$ cat src/rtl/rgmii_rx_pkg.sv
// Shared constants and FSM state type for the RGMII receive frame parser.
// Nothing here changes when RX_FCS_STRIP_EN is defined.
package rgmii_rx_pkg;

   localparam logic [7:0] SFD_BYTE   = 8'hD5;
   localparam logic [7:0] PRE_BYTE   = 8'h55;

   localparam logic [1:0] SPEED_10   = 2'b00;
   localparam logic [1:0] SPEED_100  = 2'b01;
   localparam logic [1:0] SPEED_1000 = 2'b10;

   typedef enum logic [1:0] {
      ST_IDLE,
      ST_PREAMBLE,
      ST_DATA,
      ST_DROP
   } state_t;

endpackage

$ cat src/rtl/rgmii_rx_frame_parser_nibble_pack.sv
// Turns SDR RGMII samples into bytes.
// 1000 mode produces a byte on every DV cycle; 10/100 mode pairs rising-edge nibbles, low nibble first.
module rgmii_nibble_pack (
   input  logic       clk,
   input  logic       rst_n,
   input  logic       dv,
   input  logic [3:0] rxd_rise,
   input  logic [3:0] rxd_fall,
   input  logic       speed1000,
   output logic [7:0] byte_data,
   output logic       byte_strobe,
   output logic       odd_nibble
);

   logic       phase;
   logic [3:0] held;

   always_ff @(posedge clk or negedge rst_n) begin
      if (!rst_n) begin
         phase <= 1'b0;
         held  <= 4'h0;
      end else if (!dv || speed1000) begin
         phase <= 1'b0;
      end else begin
         phase <= ~phase;
         if (!phase) held <= rxd_rise;
      end
   end

   // A set phase at DV fall means the frame ended on half a byte.
   always_comb begin
      odd_nibble = !dv && phase;
      if (speed1000) begin
         byte_data   = {rxd_fall, rxd_rise};
         byte_strobe = dv;
      end else begin
         byte_data   = {rxd_rise, held};
         byte_strobe = dv && phase;
      end
   end

endmodule

$ cat src/rtl/rgmii_rx_frame_parser.sv
// RGMII receive frame parser: in-band status decode, preamble/SFD strip, byte-write interface to the RX buffer.
// Define RX_FCS_STRIP_EN to hold back the trailing 4 FCS bytes through a delay line.
module rgmii_rx_frame_parser
   import rgmii_rx_pkg::*;
#(
   parameter int MAX_LEN = 1526,
   parameter int PRE_MAX = 8,
   parameter int LEN_W   = 11
) (
   input  logic       i_rxc,
   input  logic       i_rst_n,
   input  logic [3:0] i_rxd_rise,
   input  logic [3:0] i_rxd_fall,
   input  logic       i_rx_ctl_rise,
   input  logic       i_rx_ctl_fall,
   output logic [7:0] o_rx_data,
   output logic       o_rx_valid,
   output logic       o_rx_end,
   output logic       o_rx_err,
   output logic       o_speed1000,
   output logic       o_link_up
);

   localparam logic [LEN_W-1:0] ONE = LEN_W'(1);

   logic             dv, er;
   logic             dv_prev, err_flag, data_seen;
   state_t           state, pre_state;
   logic [LEN_W-1:0] count, pre_base, pre_count;
   logic [7:0]       pk_byte;
   logic             pk_strobe, pk_odd, fcs_short;

   assign dv = i_rx_ctl_rise;
   assign er = i_rx_ctl_rise ^ i_rx_ctl_fall;

   rgmii_nibble_pack u_pack (
      .clk        (i_rxc),
      .rst_n      (i_rst_n),
      .dv         (dv),
      .rxd_rise   (i_rxd_rise),
      .rxd_fall   (i_rxd_fall),
      .speed1000  (o_speed1000),
      .byte_data  (pk_byte),
      .byte_strobe(pk_strobe),
      .odd_nibble (pk_odd)
   );

`ifdef RX_FCS_STRIP_EN
   logic [7:0] fcs_line [4];
   logic [2:0] fcs_fill;
   assign fcs_short = (fcs_fill != 3'd4);
`else
   assign fcs_short = 1'b0;
`endif

   // Preamble step is shared by the DV-rise cycle in IDLE and by PREAMBLE itself.
   always_comb begin
      pre_base  = (state == ST_PREAMBLE) ? count : '0;
      pre_state = ST_PREAMBLE;
      pre_count = pre_base;
      if (pk_strobe) begin
         if (pk_byte == SFD_BYTE) begin
            pre_state = ST_DATA;
            pre_count = '0;
         end else if (pk_byte != PRE_BYTE || pre_base + ONE >= LEN_W'(PRE_MAX)) begin
            pre_state = ST_DROP;
         end else begin
            pre_count = pre_base + ONE;
         end
      end
   end

   always_ff @(posedge i_rxc or negedge i_rst_n) begin
      if (!i_rst_n) begin
         state       <= ST_IDLE;
         dv_prev     <= 1'b1;
         err_flag    <= 1'b0;
         data_seen   <= 1'b0;
         count       <= '0;
         o_rx_data   <= 8'h00;
         o_rx_valid  <= 1'b0;
         o_rx_end    <= 1'b0;
         o_rx_err    <= 1'b0;
         o_speed1000 <= 1'b1;
         o_link_up   <= 1'b0;
`ifdef RX_FCS_STRIP_EN
         fcs_fill    <= 3'd0;
         for (int i = 0; i < 4; i++) fcs_line[i] <= 8'h00;
`endif
      end else begin
         dv_prev    <= dv;
         o_rx_valid <= 1'b0;
         o_rx_end   <= 1'b0;
         o_rx_err   <= 1'b0;
         case (state)
            ST_IDLE: begin
               if (!i_rx_ctl_rise && !i_rx_ctl_fall) begin
                  o_link_up <= i_rxd_rise[0];
                  case (i_rxd_rise[2:1])
                     SPEED_1000:          o_speed1000 <= 1'b1;
                     SPEED_10, SPEED_100: o_speed1000 <= 1'b0;
                     default:             ;
                  endcase
               end
               if (dv && !dv_prev) begin
                  err_flag  <= er;
                  state     <= pre_state;
                  count     <= pre_count;
                  data_seen <= (pre_state == ST_DATA);
`ifdef RX_FCS_STRIP_EN
                  fcs_fill  <= 3'd0;
`endif
               end
            end
            ST_PREAMBLE: begin
               if (!dv) begin
                  state <= ST_IDLE;
               end else begin
                  if (er) err_flag <= 1'b1;
                  state     <= pre_state;
                  count     <= pre_count;
                  data_seen <= (pre_state == ST_DATA);
               end
            end
            ST_DATA: begin
               if (!dv) begin
                  o_rx_end <= 1'b1;
                  o_rx_err <= err_flag | pk_odd | fcs_short;
                  state    <= ST_IDLE;
               end else begin
                  if (er) err_flag <= 1'b1;
                  if (pk_strobe) begin
                     if (count == LEN_W'(MAX_LEN)) begin
                        err_flag <= 1'b1;
                        state    <= ST_DROP;
                     end else begin
                        count <= count + ONE;
`ifdef RX_FCS_STRIP_EN
                        fcs_line[0] <= pk_byte;
                        fcs_line[1] <= fcs_line[0];
                        fcs_line[2] <= fcs_line[1];
                        fcs_line[3] <= fcs_line[2];
                        if (fcs_fill == 3'd4) begin
                           o_rx_valid <= 1'b1;
                           o_rx_data  <= fcs_line[3];
                        end else begin
                           fcs_fill <= fcs_fill + 3'd1;
                        end
`else
                        o_rx_valid <= 1'b1;
                        o_rx_data  <= pk_byte;
`endif
                     end
                  end
               end
            end
            ST_DROP: begin
               if (!dv) begin
                  o_rx_end <= data_seen;
                  o_rx_err <= data_seen;
                  state    <= ST_IDLE;
               end
            end
            default: state <= ST_IDLE;
         endcase
      end
   end

endmodule

$ cat config.mk
export PLATFORM = asap7
export DESIGN_NAME = rgmii_rx_frame_parser
export DESIGN_NICKNAME = d
export VERILOG_FILES = /design/src/rtl/rgmii_rx_pkg.sv /design/src/rtl/rgmii_rx_frame_parser_nibble_pack.sv /design/src/rtl/rgmii_rx_frame_parser.sv
export SDC_FILE = /design/constraint.sdc
export NUM_CORES = 1
export LEC_CHECK = 0
export ABC_AREA = 1
export BUFFER_PORTS_ARGS = -buffer_cell BUFx2_ASAP7_75t_R
export CAP_MARGIN = 20
export CELL_PAD_IN_SITES_DETAIL_PLACEMENT = 1
export CELL_PAD_IN_SITES_GLOBAL_PLACEMENT = 1
export CORE_MARGIN = 1.2
export CORE_UTILIZATION = 48
export CORNER = WC
export DETAILED_ROUTE_END_ITERATION = 10
export PLACE_DENSITY_LB_ADDON = 0.2
export SYNTH_ARGS = -nofsm -noshare
export SYNTH_HDL_FRONTEND = slang
export SYNTH_SLANG_ARGS = --single-unit
$ cat constraint.sdc
# times in ps, capacitances in fF
create_clock -name i_rxc -period 670 [get_ports i_rxc]
set_input_delay 0 -clock i_rxc [delete_from_list [all_inputs] [get_ports i_rxc]]
set_output_delay 0 -clock i_rxc [all_outputs]
set_load 10 [all_outputs]
==> results of run 1 <==
-- logic make-up after synthesis --
group	after synthesis	synth area share
other	1	0.00118
flip-flops	34	0.349
AO/OA/AOI/OAI	73	0.204
XOR/XNOR	7	0.0308
AND/OR/NAND/NOR	117	0.328
buffers and inverters	61	0.0872
-- power by group --
part | internal [mW] | switching [mW] | total [mW]
sequential | 0.0712 | 0.0193 | 0.0906
clock | 0.0177 | 0.0160 | 0.0337
combinational | 0.0809 | 0.131 | 0.212
-- cell usage in the layout (no fill, tap or decap), drive strengths merged --
cell / instances
NOR2: 39
INV: 49
OAI21: 12
AND4: 2
AND3: 25
NAND2: 26
XOR2: 7
AO32: 3
OA21: 14
BUF: 55
OR3: 3
AO21: 28
NAND3: 7
AND2: 12
DFFASRHQN: 34
AOI21: 13
TIEHI: 34
OA211: 2
AND5: 1
NOR3: 2
AOI211: 1
-- sequential cells by signal, summed over array words and instances (netlist names) --
signal,flops
o_rx_data,8
o_rx_err,1
o_rx_end,1
state,2
data_seen,1
u_pack.phase,1
count,11
o_speed1000,1
dv_prev,1
u_pack.held,4
o_link_up,1
o_rx_valid,1
err_flag,1
-- final timing paths --
check / cells past startpoint / end
max: 11 / count[7]
min in group asynchronous: 6 / o_speed1000
max in group asynchronous: 6 / count[3]
max reg2reg: 11 / count[7]
min reg2reg: 2 / o_rx_data[0]
min: 5 / o_rx_data[5]
-- routing by layer --
metal / vias to the layer above / wire length (um) / global-route usage
M7: - / 0 / 0
M2: 1510 / 294 / 0.173
M1: 1053 / - / -
M5: 0 / 18 / 0.0157
M6: 0 / 0 / 0
M3: 116 / 408 / 0.174
M4: 18 / 56 / 0.0142
-- worst min-delay path: cells and delay by family --
family          cells  cell delay [ps]
compound gates      2               54
buf+inv             1               24
simple gates        2               30
-- metrics by stage --
step	total power [mW]	hold slack [ps]	instances	util
final	0.337	-0.525	431	0.598
after global routing	0.350	0.594	431	0.598
after CTS	0.338	0.203	430	0.597
after detailed placement	0.303	25.0	404	0.567
after global placement	0.298	25.3	404	0.567
after floorplan	0.278	-42.8	326	-
-- area by class of cell --
type	count	area [um2]
Inverter	49	2.20
Fill cell	575	29.2
Tap cell	62	1.81
Timing Repair Buffer	47	3.44
Tie cell	34	1.49
Multi-Input combinational cell	197	20.8
Clock buffer	8	0.889
Sequential cell	34	12.9
-- repair_timing --
action / 4_1_cts / 5_1_grt
hold buffers: 18 / 1
hold endpoints to repair: 44 / 1
gates resized for setup: 0 / 0
==> impl_metrics.json, run 1 <==
{
  "cts_tree": "done",
  "post_synth_num_cell_types": 33,
  "critical_path.top_delay_family": "simple AND/OR/NAND/NOR gates",
  "yosys.area.top_type_share": 0.349,
  "worstHoldStart": "i_rxd_fall[1]",
  "maxCapViolations": 0,
  "ant_nets": 0,
  "preCtsSetupSlack_ps": 106,
  "cellPowerDensity_nw_per_um2": 7730,
  "synth_top_area_cell": "DFFASRHQNx1",
  "cp-end-kind": "register",
  "startpoint_kind_of_the_worst_setup_timing_path": "register",
  "timing.critical_path.cells": "BUFx2 -> NAND2x1 -> OAI21x1 -> NAND2x1 -> NOR2x2 -> NAND3x1 -> NOR3x2 -> NAND3x2 -> AND2x4 -> AOI21x1 -> OAI21x1",
  "nNetsFinal": 380,
  "clk_root_buffer_cell": "BUFx2",
  "reg2reg_from": "o_speed1000",
  "drtPass1Iterations": 3,
  "whs_ps": -0.525,
  "syn_avg_cell_area_um2": 0.126,
  "grt_first_pass_wirelength_um": 1270,
  "ys.flop_type": "DFFASRHQNx1",
  "gp_congestion": 0.561,
  "regToRegSetupSlack_ps": 96,
  "syn_to_final_growth_pct": 17.8,
  "peakVddDrop_v": 0.00223,
  "postCtsSetupRepairBufs": 0,
  "clkSlewWorstSetupHoldPaths_ps": 52,
  "detail_route.drc_violations": 0,
  "grt_pass1_vias": 2665,
  "post-synth-top-count-cell": "INVx1",
  "failed_checks": "negative hold slack",
  "clock_path_buffers": 2,
  "ant_cells": 0,
  "period_share": 0.857,
  "critical_path_required_ps": 713,
  "stdcell_area_um2": 43.5,
  "max_slew.worst_pin.slew_ps": 220,
  "worst_slew_margin_rel": 0.312,
  "placeableCoreArea_um2": 72.8,
  "syn_inst": 293,
  "drtIter0Drc": 49,
  "detailed_place_hpwl_um": 594,
  "rows": 31,
  "synth_area_leaders": "DFFASRHQNx1 (35%), NOR2x1 (7.3%), AO21x1 (6.6%)",
  "crit_path_top_delay_cell": "DFFASRHQNx1",
  "numPortBuffers": 24,
  "drv_slew": 0,
  "path_buf_inv": 1,
  "fp.dieH_um": 11.2,
  "synth_common_cells": "INVx1 (46), DFFASRHQNx1 (34), NOR2x1 (31)",
  "grt.overflow.total": 0,
  "initial_core_util": 0.508,
  "worst_path_largest_cell_delay_ps": 127,
  "tns_ps": 0,
  "pin_count_of_the_biggest_net_entering_global_routing": 33,
  "worst_ep_arrival_time_ps": 617,
  "boundaryPins": 25,
  "fraction_of_registers_with_async_set_reset": 1.00,
  "power.static_leakage_nw": 407,
  "crit_path_start": "o_speed1000",
  "ys_warn_count": 1,
  "fin_worst_skew_ps": 7.95,
  "synthesis.area_um2": 37.0,
  "cp_max_fo": 15,
  "holdCritPathClass": "in -> reg",
  "synth-seq-area-share": 0.349,
  "max_clock_freq_mhz": 1740,
  "die_area_um2": 125,
  "avgViaCountPerCell": 6.26,
  "routed_wl_um": 778,
  "status": "finished with violations",
  "setup_repair_after_global_routing_missed_its_margin": "no",
  "dieWidth_um": 11.2,
  "layout_min_cycle_time_ps": 574,
  "cts_num_sinks": 34,
  "setup_ws_ps": 95.8,
  "placed_area_um2": 41.2,
  "post_drt_wl_per_cell_um": 1.81,
  "share_of_cells_above_drive_strength_1": 0.290,
  "worstSetupPathType": "reg -> reg",
  "clk-insertion-delay-late_ps": 77,
  "vias": 2697,
  "timing.final.hold_violations": 1,
  "htree_levels": 2,
  "count_of_endpoints_failing_setup_in_the_final_report": 0,
  "synth.ff_latch_count": 34,
  "tritoncts_buffers": 5,
  "total_global_route_track_usage": 0.0784
}
No activity file was read; power rests on OpenSTA's default activity.
==> run 2: changes to the inputs <==
clock period = 630 ps   (was 670 ps; I/O delays follow)
==> run 2 against run 1 <==
Against the previous run:
- the flow now finishes without violations
- power rose by 3.7%
- clock-buffer cell count fell by 2
- core utilization fell by 0.16 points
- register-to-register slack got worse by 33 ps
- critical path depth did not move
- wire length fell by 3.0%
- critical path type unchanged
- largest cell class unchanged
==> impl_metrics.json, run 2 (synthesis results as in run 1) <==
{
  "die_area_um2": 125,
  "non_filler_cells_in_the_finished_layout": 432,
  "dieWidth_um": 11.2,
  "detailed_place_hpwl_um": 547,
  "clk-insertion-delay-late_ps": 76,
  "switching_power_mw": 0.174,
  "ant_cells": 0,
  "tritoncts_buffers": 5,
  "m3_length_um": 374,
  "pin_count_of_the_biggest_net_entering_global_routing": 33,
  "numPlacedInstances": 406,
  "boundaryPins": 25,
  "setup_repair_after_global_routing_missed_its_margin": "no",
  "cp_max_fo": 7,
  "total_global_route_track_usage": 0.0781,
  "clock_path_buffers": 2,
  "worst_slew_margin_rel": 0.297,
  "peakVddDrop_v": 0.00205,
  "clkSlewWorstSetupHoldPaths_ps": 46,
  "numPortBuffers": 24,
  "reg2regPathDepth": 11,
  "largest_register_ffs": 11,
  "layout_min_cycle_time_ps": 568,
  "initial_core_util": 0.508,
  "clk_root_buffer_cell": "BUFx2",
  "share_comb_of_total_power": 0.657,
  "mostFrequentLayoutCell": "BUFx2",
  "post_drt_wl_per_cell_um": 1.75,
  "worstSetupPathType": "reg -> reg",
  "drv_slew": 0,
  "routed_wl_um": 755,
  "power.static_leakage_nw": 404,
  "rows": 31,
  "max_clock_freq_mhz": 1760,
  "status": "completed",
  "timing.final.hold_violations": 0,
  "fin_worst_skew_ps": 7.74,
  "timing.hold.worst_path_depth": 5,
  "vias": 2722,
  "grt_pass1_vias": 2601,
  "power.share.clock": 0.074,
  "postCtsSetupRepairBufs": 0,
  "htree_levels": 2,
  "p_int_mw": 0.174,
  "syn_to_final_growth_pct": 17.4,
  "most_used_cells_in_the_layout_excluding_fill_and_tap_cells": "BUFx2 (53), INVx1 (46), DFFASRHQNx1 (34), TIEHIx1 (34), NOR2x1 (31)",
  "switching_share": 0.499,
  "gp_congestion": 0.550,
  "cp-end-kind": "register",
  "seqPwrFrac": 0.269,
  "tns_ps": 0,
  "biggestRegsByFlops": "count (11), o_rx_data (8), u_pack.held (4)",
  "count_of_endpoints_failing_setup_in_the_final_report": 0,
  "drtPass1Iterations": 2,
  "cts_resized": 0,
  "fp.dieH_um": 11.2,
  "holdCritPathClass": "in -> reg",
  "cts_num_sinks": 34,
  "m4_wirelength_um": 50,
  "detail_route.drc_violations": 0,
  "wl_on_m2_um": 317,
  "ant_nets": 0,
  "period_share": 0.901,
  "worst_ep_arrival_time_ps": 609,
  "avgViaCountPerCell": 6.30,
  "cts_tree": "done",
  "critical_path_required_ps": 672,
  "regMostFlops": "count",
  "drtIter0Drc": 61,
  "cellPowerDensity_nw_per_um2": 8040,
  "placeableCoreArea_um2": 72.8,
  "finalCoreUtilization": 0.596,
  "max_slew.worst_pin.slew_ps": 225,
  "nNetsFinal": 383,
  "grt_first_pass_wirelength_um": 1250,
  "share_of_cells_above_drive_strength_1": 0.292,
  "grt.overflow.total": 0,
  "maxCapViolations": 0,
  "startpoint_kind_of_the_worst_setup_timing_path": "register"
}
==> run 2: cell types whose count changed in the layout (fill, tap and decap cells not counted) <==
cell / delta
BUFx2: +2
BUFx3: +1
BUFx8: -2
==> run 2: metrics by stage <==
step           power, mW  hold slack [ps]  area, um2  worst slack, ps
4_1_cts            0.350             1.15       43.4             64.3
6_report           0.349             2.29       43.4             62.3
3_5_place_dp       0.321             25.0       41.4             71.0
5_1_grt            0.364             3.41       43.4             41.0
2_1_floorplan      0.296            -42.8       38.4              110
3_3_place_gp       0.319             24.3       41.4             72.1
==> run 2: critical path: stages, from the launching register on <==
cell,delay [ps]
DFFASRHQNx1,135
NOR2x2,61
NAND2x2,44
NOR2x2,38
NAND2x2,32
NOR2x1,28
NOR2x2,25
NOR3x2,34
NAND3x2,52
AND2x4,45
AOI21x1,16
OAI21x1,20
==> run 2: power by group through the flow <==
| stage | sequential [mW] | clock (mW) | combinational, mW |
|---|---|---|---|
| detailed placement | 0.0952 | 0 | 0.226 |
| CTS | 0.0938 | 0.0265 | 0.230 |
| floorplan | 0.0941 | 0 | 0.202 |
| global placement | 0.0947 | 0 | 0.224 |
| global route | 0.0956 | 0.0279 | 0.241 |
| finish | 0.0937 | 0.0260 | 0.229 |
==> run 2: path summary, 6_finish.rpt <==
| check | startpoint | end | slack (ps) |
|---|---|---|---|
| max | count[0] | count[7] | 62 |
| min in group asynchronous | i_rst_n | dv_prev | 15 |
| max reg2reg | count[0] | count[7] | 62 |
| max in group asynchronous | i_rst_n | count[1] | 493 |
| min reg2reg | o_rx_data[1] | o_rx_data[1] | 101 |
| min | i_rxd_fall[0] | o_rx_data[4] | 2 |
==> run 2: timing repair <==
item,4_1_cts,5_1_grt
setup endpoints to repair,0,0
hold endpoints to repair,45,0
hold buffers,20,0
==> run 2: area by class of cell <==
type,count,area [um2]
fill,596,29.4
multi-input combinational,197,20.8
sequential,34,12.9
timing repair buffer,50,3.67
inverter,49,2.20
tap,62,1.81
tie,34,1.49
clock buffer,6,0.539
==> run 2: metal layers <==
layer	part of all wire	GRT usage
M4	0.066	0.0161
M5	0.016	0.0144
M2	0.42	0.195
M6	0	0
M7	0	0
M3	0.50	0.154
==> run 3: changes to the inputs <==
clock period = 576 ps   (was 630 ps; I/O delays follow)
==> run 3 against run 2 <==
Against the previous run:
- wire length rose by 1.6%
- cell area rose by 1.9%
- via count rose by 0.55%
- core utilization rose by 1.1 points
- critical path type unchanged
- highest routed layer unchanged
==> impl_metrics.json, run 3 (synthesis results as in run 1) <==
{
  "status": "completed",
  "regMostFlops": "count",
  "ant_cells": 0,
  "multi_input_area_um2": 20.8,
  "finalCoreUtilization": 0.608,
  "rows": 31,
  "max_slew.worst_pin.slew_ps": 218,
  "cp-end-kind": "register",
  "nNetsFinal": 393,
  "die_area_um2": 125,
  "placeableCoreArea_um2": 72.8,
  "timing.critical_path.cells": "NOR2x2 -> NAND2x2 -> NOR2x2 -> NAND2x2 -> NOR2x1 -> NOR2x2 -> NOR3x2 -> NAND3x2 -> AND2x4 -> AOI21x1 -> OAI21x1",
  "regArea_um2": 12.9,
  "power.static_leakage_nw": 416,
  "fin_worst_skew_ps": 9.34,
  "grt_first_pass_wirelength_um": 1300,
  "syn_to_final_growth_pct": 19.7,
  "crit_path_top_delay_cell": "DFFASRHQNx1",
  "share_comb_of_total_power": 0.662,
  "timing.hold.worst_path_depth": 4,
  "gp_congestion": 0.578,
  "boundaryPins": 25,
  "holdCritPathClass": "in -> reg",
  "critical_path_required_ps": 626,
  "drv_slew": 0,
  "drtPass1Iterations": 2,
  "clkSlewWorstSetupHoldPaths_ps": 59,
  "cts_resized": 0,
  "path_buf_inv": 0,
  "timing.final.hold_violations": 0,
  "cts_num_sinks": 34,
  "tns_ps": 0,
  "numPortBuffers": 24,
  "largest_register_ffs": 11,
  "filler_cell_count": 579,
  "clock_path_buffers": 2,
  "worst_ep_arrival_time_ps": 589,
  "p_int_mw": 0.194,
  "reg2regPathDepth": 11,
  "grt.overflow.total": 0,
  "clk_root_buffer_cell": "BUFx2",
  "ant_nets": 0,
  "initial_core_util": 0.508,
  "regToRegSetupSlack_ps": 37,
  "total_global_route_track_usage": 0.0807,
  "mostFrequentLayoutCell": "BUFx2",
  "reg2reg_from": "count[1]",
  "crit_path_frequent_cell": "NOR2x2",
  "startpoint_kind_of_the_worst_setup_timing_path": "register",
  "critical_path.top_delay_family": "simple AND/OR/NAND/NOR gates",
  "cts_tree": "done",
  "most_used_cells_in_the_layout_excluding_fill_and_tap_cells": "BUFx2 (63), INVx1 (46), DFFASRHQNx1 (34), TIEHIx1 (34), NOR2x1 (31)",
  "non_filler_cells_in_the_finished_layout": 444,
  "peakVddDrop_v": 0.00242,
  "worst_slew_margin_rel": 0.319,
  "setup_ws_ps": 36.6,
  "numPlacedInstances": 410,
  "seqPwrFrac": 0.260,
  "drtIter0Drc": 53,
  "fp.dieH_um": 11.2,
  "vias": 2737,
  "power.share.clock": 0.078,
  "cellPowerDensity_nw_per_um2": 8830,
  "dieWidth_um": 11.2,
  "worstSetupPathType": "reg -> reg",
  "share_of_cells_above_drive_strength_1": 0.314,
  "setup_repair_after_global_routing_missed_its_margin": "no",
  "htree_levels": 2,
  "min_delay_worst_endpoint": "o_rx_data[7]",
  "switching_share": 0.502,
  "biggestRegsByFlops": "count (11), o_rx_data (8), u_pack.held (4)",
  "worst_r2r_endpoint": "count[7]",
  "worst_path_largest_cell_delay_ps": 124,
  "post_drt_wl_per_cell_um": 1.73,
  "crit_path_start": "count[1]",
  "cp_max_fo": 7,
  "preCtsSetupSlack_ps": 53.1,
  "routed_wl_um": 767,
  "count_of_endpoints_failing_setup_in_the_final_report": 0,
  "tritoncts_buffers": 5,
  "clk-insertion-delay-late_ps": 83,
  "switching_power_mw": 0.196,
  "avgViaCountPerCell": 6.16,
  "detail_route.drc_violations": 0,
  "fin_total_pwr_mw": 0.391,
  "pin_count_of_the_biggest_net_entering_global_routing": 33,
  "max_clock_freq_mhz": 1850,
  "period_share": 0.936,
  "layout_min_cycle_time_ps": 539,
  "worstHoldStart": "i_rxd_fall[3]",
  "maxCapViolations": 0,
  "detailed_place_hpwl_um": 569,
  "grt_pass1_vias": 2604
}
## run 3: cell types whose count changed in the layout (fill, tap and decap cells not counted)
cell,delta
BUFx2,+10
BUFx5,+1
INVx4,+2
INVx3,+1
BUFx3,-1
BUFx8,-1
## run 3: power by group through the flow
| stage | Sequential [mW] | Combinational [mW] | Clock (mW) |
|---|---|---|---|
| final | 0.102 | 0.259 | 0.0303 |
| after global routing | 0.104 | 0.272 | 0.0328 |
| after CTS | 0.102 | 0.259 | 0.0307 |
| after detailed placement | 0.104 | 0.252 | 0 |
| after global placement | 0.103 | 0.249 | 0 |
| after floorplan | 0.103 | 0.221 | 0 |
## run 3: stage by stage
| step | hold WS, ps | cell area, um2 |
|---|---|---|
| after CTS | 1.48 | 44.2 |
| after floorplan | -42.8 | 38.4 |
| final | 3.41 | 44.2 |
| after global placement | 23.8 | 41.7 |
| after detailed placement | 25.0 | 41.7 |
| after global routing | 1.67 | 44.2 |
## run 3: how the worst max path moves through the flow
stage,endpoint,slack (ps),cells past startpoint
floorplan,count[8],56,10
finish,count[7],37,11
detailed placement,count[7],53,11
global route,count[7],12,11
global placement,o_rx_data[7],63,8
CTS,count[7],40,11
## run 3: final cells by class
cell class | instances | share of cell area
inverters | 49 | 0.0498
clock inverters | 3 | 0.00560
flip-flops and latches | 34 | 0.291
multi-input cells | 197 | 0.470
clock buffers | 5 | 0.00824
well taps | 62 | 0.0409
repair buffers | 60 | 0.100
tie cells | 34 | 0.0336
## run 3: metal layers
layer	vias up	wire (um)	GRT usage
M7	-	0	0
M4	21	72	0.0178
M6	0	0	0
M2	1488	296	0.193
M5	0	19	0.0204
M3	149	378	0.161
M1	1079	-	-
## run 3: tightest hold or removal path, stage by stage
cell and delay, ps:
BUFx2 23, AO21x1 37, AND3x1 29, AO21x1 27
## run 3: timing repair
item                      CTS  global route
hold endpoints to repair   49             1
hold buffers               25             1
setup buffers               0             0
